**config.mk**
```make
export PLATFORM = ihp-sg13g2
export DESIGN_NAME = mips16_multi_cycle
export DESIGN_NICKNAME = d
export VERILOG_FILES = /design/src/rtl/mips16_multi_cycle.sv
export SDC_FILE = /design/constraint.sdc
export NUM_CORES = 2
export LEC_CHECK = 0
export ABC_AREA = 1
export BUFFER_PORTS_ARGS = -buffer_cell sg13g2_buf_2
export CAP_MARGIN = 20
export CORE_AREA = 20 20 706 709
export CTS_CLUSTER_SIZE = 6
export DETAILED_ROUTE_END_ITERATION = 8
export DIE_AREA = 0 0 726 729
export PLACE_DENSITY_LB_ADDON = 0.15
export SYNTH_ARGS = -nofsm -noshare
export SYNTH_HDL_FRONTEND = slang
export SYNTH_SLANG_ARGS = --single-unit
```
**constraint.sdc**
```tcl
create_clock -name clk -period 5.8 [get_ports clk]
set_clock_uncertainty 0.2 [all_clocks]
set_input_delay 0.58 -clock clk [delete_from_list [all_inputs] [get_ports clk]]
set_output_delay 0.58 -clock clk [all_outputs]
set_load 0.01 [all_outputs]
```
**src/rtl/mips16_multi_cycle.sv**
```systemverilog
// Multi-cycle 16-bit MIPS-style core: IDLE/FETCH/DECODE/EXEC/MEM/WB sequencer sharing one ALU
// and one data-memory port, with a loadable instruction memory and run/halt control.
module mips16_multi_cycle #(
  parameter int unsigned DATA_W     = 16,
  parameter int unsigned IMEM_DEPTH = 16,
  parameter int unsigned DMEM_DEPTH = 64
) (
  input  logic                          clk,
  input  logic                          rst,
  input  logic                          run,
  input  logic                          prog_we,
  input  logic [$clog2(IMEM_DEPTH)-1:0] prog_addr,
  input  logic [15:0]                   prog_data,
  output logic                          halted,
  output logic                          retire,
  output logic [$clog2(IMEM_DEPTH)-1:0] pc_out,
  output logic [DATA_W-1:0]             alu_out
);

  localparam int unsigned PW = $clog2(IMEM_DEPTH);
  localparam int unsigned DW = $clog2(DMEM_DEPTH);

  localparam logic [3:0] OP_ADD  = 4'h0;
  localparam logic [3:0] OP_SUB  = 4'h1;
  localparam logic [3:0] OP_ADDI = 4'h2;
  localparam logic [3:0] OP_LW   = 4'h3;
  localparam logic [3:0] OP_SW   = 4'h4;
  localparam logic [3:0] OP_J    = 4'h5;
  localparam logic [3:0] OP_XOR  = 4'h6;
  localparam logic [3:0] OP_OR   = 4'h7;
  localparam logic [3:0] OP_AND  = 4'h8;
  localparam logic [3:0] OP_BEQ  = 4'h9;
  localparam logic [3:0] OP_HALT = 4'hF;

  typedef enum logic [2:0] {
    S_IDLE, S_FETCH, S_DECODE, S_EXEC, S_MEM, S_WB
  } state_t;

  state_t state, state_next;
  logic   retire_next;

  logic [15:0]       ir;
  logic [DATA_W-1:0] a_q, b_q, s_q, mdr, alu_res;
  logic [DATA_W-1:0] rf   [16];
  logic [15:0]       imem [IMEM_DEPTH];
  logic [DATA_W-1:0] dmem [DMEM_DEPTH];

  logic [3:0]        op, ra, rb, rc;
  logic [DATA_W-1:0] imm;
  logic [15:0]       br_off;
  logic [PW-1:0]     pc_plus1, br_target, j_target;
  logic [DW-1:0]     maddr;
  logic              is_reg_alu, is_alu, is_short, beq_taken;

  assign op         = ir[15:12];
  assign ra         = ir[11:8];
  assign rb         = ir[7:4];
  assign rc         = ir[3:0];
  assign imm        = {{(DATA_W-4){ir[3]}}, ir[3:0]};
  assign br_off     = {{12{ir[3]}}, ir[3:0]};
  assign is_reg_alu = (op == OP_ADD) || (op == OP_SUB) || (op == OP_XOR) ||
                      (op == OP_OR)  || (op == OP_AND);
  assign is_alu     = is_reg_alu || (op == OP_ADDI);
  // J, BEQ, NOP and HALT all finish in EXEC
  assign is_short   = !(is_alu || (op == OP_LW) || (op == OP_SW));
  assign beq_taken  = (s_q == a_q);
  assign pc_plus1   = pc_out + PW'(1);
  assign br_target  = pc_plus1 + PW'(br_off);
  assign j_target   = PW'(ir[11:0]);
  assign maddr      = DW'(alu_out);

  function automatic logic [DATA_W-1:0] rd(input logic [3:0] idx);
    return (idx == 4'd0) ? '0 : rf[idx];
  endfunction

  always_comb begin
    alu_res = a_q + b_q;
    case (op)
      OP_SUB:  alu_res = a_q - b_q;
      OP_XOR:  alu_res = a_q ^ b_q;
      OP_OR:   alu_res = a_q | b_q;
      OP_AND:  alu_res = a_q & b_q;
      default: ;
    endcase
  end

  // retire is registered, so it is decided on entry to an instruction's final state
  always_comb begin
    state_next  = state;
    retire_next = 1'b0;
    case (state)
      S_IDLE:   if (run) state_next = S_FETCH;
      S_FETCH:  state_next = S_DECODE;
      S_DECODE: begin
        state_next  = S_EXEC;
        retire_next = is_short;
      end
      S_EXEC: begin
        if (op == OP_HALT) begin
          state_next = S_IDLE;
        end else if (is_short) begin
          state_next = S_FETCH;
        end else if ((op == OP_LW) || (op == OP_SW)) begin
          state_next  = S_MEM;
          retire_next = (op == OP_SW);
        end else begin
          state_next  = S_WB;
          retire_next = 1'b1;
        end
      end
      S_MEM: begin
        if (op == OP_LW) begin
          state_next  = S_WB;
          retire_next = 1'b1;
        end else begin
          state_next = S_FETCH;
        end
      end
      S_WB:     state_next = S_FETCH;
      default:  state_next = S_IDLE;
    endcase
  end

  always_ff @(posedge clk) begin
    if (rst) begin
      state  <= S_IDLE;
      halted <= 1'b1;
      retire <= 1'b0;
    end else begin
      state  <= state_next;
      halted <= (state_next == S_IDLE);
      retire <= retire_next;
    end
  end

  // Architectural state: PC, result register and register file
  always_ff @(posedge clk) begin
    if (rst) begin
      pc_out  <= '0;
      alu_out <= '0;
      for (int i = 0; i < 16; i++) rf[i] <= DATA_W'(i);
    end else begin
      case (state)
        S_EXEC: begin
          if (!is_short) alu_out <= alu_res;
          case (op)
            OP_J:    pc_out <= j_target;
            OP_BEQ:  pc_out <= beq_taken ? br_target : pc_plus1;
            OP_HALT: pc_out <= pc_out;
            default: if (is_short) pc_out <= pc_plus1;
          endcase
        end
        S_MEM: if (op == OP_SW) pc_out <= pc_plus1;
        S_WB: begin
          pc_out <= pc_plus1;
          if (ra != 4'd0) rf[ra] <= (op == OP_LW) ? mdr : alu_out;
        end
        default: ;
      endcase
    end
  end

  // Non-reset pipeline latches and memories
  always_ff @(posedge clk) begin
    if (!rst && (state == S_IDLE) && prog_we) imem[prog_addr] <= prog_data;
    if (state == S_FETCH) ir <= imem[pc_out];
    if (state == S_DECODE) begin
      a_q <= rd(rb);
      b_q <= is_reg_alu ? rd(rc) : imm;
      s_q <= rd(ra);
    end
    if ((state == S_MEM) && (op == OP_LW)) mdr <= dmem[maddr];
    if (!rst && (state == S_MEM) && (op == OP_SW)) dmem[maddr] <= s_q;
  end

endmodule
```
**Word-level counts from Yosys, hierarchy flattened**

Memory sizes are Yosys's and may differ from the RTL's. A register that Yosys moved wholly into a read port is not among the register bits.
Cells that the tools add are included.

- Reduce and logical (&&, ||, !) cells: 26
- Bitwise logic cells: 3
- $add $sub $neg: 4
- Equality and inequality tests: 19
- Multiplexer cells: 33

Operator list:

| cell | count |
|---|---|
| $mux 16 | 4 |
| $pmux 16 s4 | 1 |
| $pmux 4 s3 | 2 |
| $pmux 3 s6 | 1 |
| $add 16x16->16 | 1 |
| $and 16x16->16 | 1 |
| $eq 16x16->1 | 1 |
| $eq 4x3->1 const B | 4 |
| $logic_not 4->1 | 4 |
| $mux 1 | 16 |
| $mux 4 | 4 |
| $or 16x16->16 | 1 |
| $reduce_or 16->1 | 1 |
| $sub 16x16->16 | 1 |
| $xor 16x16->16 | 1 |
| $eq 4x4->1 const B | 3 |
| $mux 3 | 4 |
| $eq 4x2->1 const B | 2 |
| $logic_or 1x1->1 | 8 |
| $eq 3x2->1 const B | 2 |
| $eq 3x3->1 const B | 2 |
| $logic_not 3->1 | 2 |
| $logic_and 1x1->1 | 5 |
| $add 4x1->4 const B | 1 |
| other kinds (11) | 13 |

- Output and inout bits: 22
- Memories kept: 3
- Bits in registers: 41
- Bits in writable memories: 1,536
- Input bits: 24
- Word-level logic and storage cells: 94

Memory list:

| name | words | width | read ports | clocked after Yosys merged registers in | write ports | line | text |
|---|---|---|---|---|---|---|---|
| dmem | 64 | 16 | 1 | 1 | 1 | 46 | `logic [DATA_W-1:0] dmem [DMEM_DEPTH];` |
| imem | 16 | 16 | 1 | 1 | 1 | 45 | `logic [15:0] imem [IMEM_DEPTH];` |
| rf | 16 | 16 | 3 | 2 | 16 | 44 | `logic [DATA_W-1:0] rf [16];` |

**Logic depth before layout (Yosys ltp)**

- Depth after elaboration: 12
- Depth in mapped cells: 27
- Gate-level depth less buffers: 25

**Worst setup path after synthesis**

Ideal clock, no wire load.

- Kind: register -> register
- From: register ir[15], read port of imem
- To: register alu_out[14]
- Clock period less this slack: 2.195 ns
- Cell stages (with the launch flop): 25
- Data required time: 5.478 ns
- Path slack: 3.605 ns
- Arrival: 1.873 ns
- Path buffers: 2
- Library setup time: 0.122 ns
- Cells stage by stage: dfrbpq_1 > buf_8 > nor2_2 > nand2_2 > buf_8 > o21ai_1 > xnor2_1 > nor2_2 > o21ai_1 > nand2_2 > nand3_1 > nand2_2 > nand2_2 > nand3_1 > nand2_2 > nand3_1 > nand2_2 > nand3_1 > nand2_2 > nand3_1 > nand2_2 > nand3_1 > nand2_2 > nand2_2 > a21oi_2

- Cells in the longest elaborated chain, start to end: 9
- Elaborated cells on any way between the ends: 17
- Classes of those cells: eq/ne: 7; mux: 1; reduce/logical: 9

RTL lines:

| what | line | text |
|---|---|---|
| start: declaration | 42 | `logic [15:0] ir;` |
| $eq 4x1->1 / $logic_not 4->1 (equally long branches) | 61, 78 |  |
| $logic_or 1x1->1 (3 in a row) | 61 | `assign is_reg_alu = (op == OP_ADD) \|\| (op == OP_SUB) \|\| (op == OP_XOR) \|\|` |
| $logic_or 1x1->1 | 62 | `(op == OP_OR) \|\| (op == OP_AND);` |
| $logic_or 1x1->1 | 63 | `assign is_alu = is_reg_alu \|\| (op == OP_ADDI);` |
| $logic_or 1x1->1 (2 in a row) | 65 | `assign is_short = !(is_alu \|\| (op == OP_LW) \|\| (op == OP_SW));` |
| $reduce_and 2->1 (no source line) | -- |  |
| end signal: assignment | 145 | `if (!is_short) alu_out <= alu_res;` |
| end: declaration | 17 | `output logic [DATA_W-1:0] alu_out` |

Parallel ways exist; a longest one is shown, timed or not.
A chain may end at the register's enable or synchronous reset.

**Worst setup path after layout**

- From: register state[2]
- To: memory dmem[23][11]

- Cells in the longest elaborated chain, start to end: 5

RTL lines:

| what | line | text |
|---|---|---|
| start: declaration | 39 | `state_t state, state_next;` |
| start signal: assignment | 130 | `state <= state_next;` |
| $eq 3x3->1 | 173 | `if (!rst && (state == S_MEM) && (op == OP_SW)) dmem[maddr] <= s_q;` |
| $logic_and 1x1->1 (2 in a row) | 173 |  |
| $mux 1 | 173 |  |
| $mux 1 (not written as such) | 173 |  |
| end: declaration | 46 |  |

Every way passes these cells.

==> reports/summary.txt <==
multi-input logic area: 51100 um2
Metal4 routed WL: 12700 um
reg2reg end: dmem[23][11]
fillers: 29800
# Taps: 0
wire per inst: 35.8 um
total length of routed wires: 391000 um
Sink Count: 1625
CTS Buf Count: 352
I/O pin count: 46
RePlAce Congestion: 0.490
H-tree depth: 6
CP Class: register to register
synthesis-stage register bit count: 1625
die width: 726 um
Reg2Reg Depth: 11
DRT Metal2 WL: 194000 um
worst slack, placed: 1.97 ns
CP arrival: 3.80 ns
# rows: 181
vias in the first global route: 68500
CP Capture Type: register
Post-DP HPWL: 302000 um
Peak VDD IR: 14.8 mV
vias: 68200
Yosys Warn Count: 1
pin count of the biggest net entering global routing: 17
fin crit period: 3.68 ns
PwrDens: 202 nW/um2
antenna violations before repair: 4
drt drc: 0
setup TNS: 0 ns
Metal3 wire length: 184000 um
Clock Path Buffers: 4
nets: 10900
max cap viols: 0
Peak Freq: 272 MHz
Seq/Total Area, Yosys: 56.7%
Clock Latency Late Sink: 0.46 ns
DIE AREA: 529000 um2
port bufs: 45
status: finished with violations
DRT iter0 DRCs: 4079
Critical Path RT: 5.92 ns
core box area: 469000 um2
r2r setup slk: 2.12 ns
RSZ-0062 raised after global routing: no
n_diodes: 0
count of different cell masters after synthesis: 34
Least-Margin Pin Slew: 1.09 ns
Final Hold Vio Count: 0
vias per cell: 6.23
post-route insts no fill: 10900
Min-Delay Path Class: register to register
Syn Inst Count: 8813
CTS tree: done
worst-path fanout max: 8
Area growth, synth to finish: 21.8%
Post-synth top flop: dfrbpq_1
final setup fails: 0
post-cts resize count: 0
fin. max-slew vios: 0
Clock Tree Root: buf_16
hold endpoint: imem[13][0]
Mapped Area: 141000 um2
max-slew headroom at the worst pin: 56.6%
dpl cells: 10500
clock transition at the registers of the reported paths: 0.02 ns
hold depth: 2
crit path launch type: register
Register Area: 79600 um2
Initial Util: 30.0%
Pre-antenna DRT Iters: 6
GRT Util Overall: 9.21%
first-pass GRT wire length: 559000 um
fin worst setup slack: 2.12 ns
pins over their fanout limit: 1
leakage power: 19500 nW
Mean Syn Cell Area: 15.9 um2
Final ANT Viol Nets: 0
fin crit share: 63.4%
layout cell share with drive strength beyond 1: 4.54%
FF-to-FF Start: state[2]
GR Overflow Total: 0
failing checks: max-fanout violations
Die Y: 729 um
worst hold start: imem[13][0]
## state kept, by name (all words and copies together), names as in the netlist, 4 cells and up
| name | flops |
|---|---|
| alu_out | 16 |
| rf | 240 |
| dmem | 1024 |
| ir | 16 |
| b_q | 16 |
| imem | 256 |
| mdr | 16 |
| s_q | 16 |
| pc_out | 4 |
| a_q | 16 |
## cell type report
type / count / share of cell area [%]
sequential: 1625 / 46.5
multi-input combinational: 5743 / 29.9
clock buffer: 397 / 10.5
tie: 1625 / 6.89
timing repair buffer: 1113 / 4.83
inverter: 431 / 1.38
clock inverter: 1 / 0.00318
## worst max-delay path: stages (launching register included)
cell	delay, ns
dfrbpq_1	0.21
inv_1	0.04
nor2_1	0.08
inv_1	0.18
nor2_1	0.18
nand3_1	0.49
nor2b_1	1.02
nand2_1	0.48
buf_1	0.21
buf_1	0.17
buf_1	0.16
o21ai_1	0.12
## per-layer routing
| metal | GRT usage, % | vias to the layer above | part of all wire [%] |
|---|---|---|---|
| Metal1 | - | 34100 | - |
| Metal2 | 21.0 | 32200 | 50 |
| Metal3 | 16.0 | 1780 | 47 |
| Metal4 | 0.159 | 69 | 3.2 |
| Metal5 | 0.0273 | - | 0.14 |
## how the worst max path moves through the flow
stage / cells past startpoint / from / to / slack (ns)
3_3_place_gp: 7 / rst / dmem[43][2] / 2.03
6_report: 11 / state[2] / dmem[23][11] / 2.12
3_5_place_dp: 7 / rst / dmem[43][4] / 1.97
4_1_cts: 12 / alu_out[1] / mdr[12] / 2.15
2_1_floorplan: 24 / ir[15] / alu_out[14] / 3.61
5_1_grt: 9 / state[2] / dmem[43][4] / 1.82
## stage by stage
| step | hold slack (ns) | power (W) | area (um2) | utilization (%) |
|---|---|---|---|---|
| after floorplan | 0.0657 | 0.0188 | 152000 | - |
| after global placement | 0.0747 | 0.0203 | 153000 | 32.6 |
| after detailed placement | 0.0787 | 0.0204 | 153000 | 32.6 |
| after CTS | 0.0253 | 0.0345 | 171000 | 36.5 |
| after global routing | 0.0518 | 0.0356 | 171000 | 36.5 |
| final | 0.0828 | 0.0345 | 171000 | 36.5 |
## report_power, final
part	switching [W]	internal, W
registers	0.000256	0.0159
logic	0.00304	0.00111
clock network	0.00425	0.00993
## placed cells by master (no fill, tap or decap), drive strengths merged, types with 126 or more instances in the layout
| master | count |
|---|---|
| nand2 | 1823 |
| nand3 | 225 |
| dfrbpq | 1625 |
| inv | 432 |
| nand4 | 126 |
| a21oi | 399 |
| nand2b | 127 |
| nor2 | 126 |
| buf | 1504 |
| tiehi | 1625 |
| a22oi | 722 |
| o21ai | 1850 |
## synth_stat cells, types with 3 or more instances
cell type  number  area share (%)
o21ai_1      1850              12
nand2_1      1803             9.3
dfrbpq_1     1625              57
buf_1        1005             5.2
a22oi_1       722             5.6
inv_1         429             1.7
a21oi_1       396             2.6
nand3_1       225             1.5
nand2b_1      126            0.81
nand4_1       126            0.98
nor2_1        121            0.63
a221oi_1       58            0.60
nor3_1         52            0.34
nor2b_1        47            0.30
and2_1         46            0.30
a21o_1         40            0.36
nor4_1         24            0.19
xnor2_1        24            0.25
nand2_2        20            0.15
and3_1         18            0.16
xor2_1         12            0.12
and4_1         10            0.10
nand3b_1        9           0.081
nor2_2          5           0.039
buf_4           4           0.041
a21oi_2         3           0.031
buf_8           3           0.050
mux2_1          3           0.039
## cells by family (layout without fill, tap and decap cells)
| family | Yosys count | in the layout | share of synthesized area (%) |
|---|---|---|---|
| AOI/OAI and AO/OA | 3069 | 3069 | 21.1 |
| and+or+nand+nor | 2635 | 2635 | 14.9 |
| DFF | 1625 | 1625 | 56.7 |
| buffers and inverters | 1444 | 1942 | 6.97 |
| xor gates and xnor gates | 36 | 36 | 0.372 |
| muxes | 3 | 3 | 0.0387 |
| other | 1 | 1625 | 0.00517 |
## timing repair
action | CTS | global route
hold buffers | 6 | 0
setup buffers | 0 | 0
hold endpoints to repair | 8 | 0
Power figures use the tool's default switching activity.
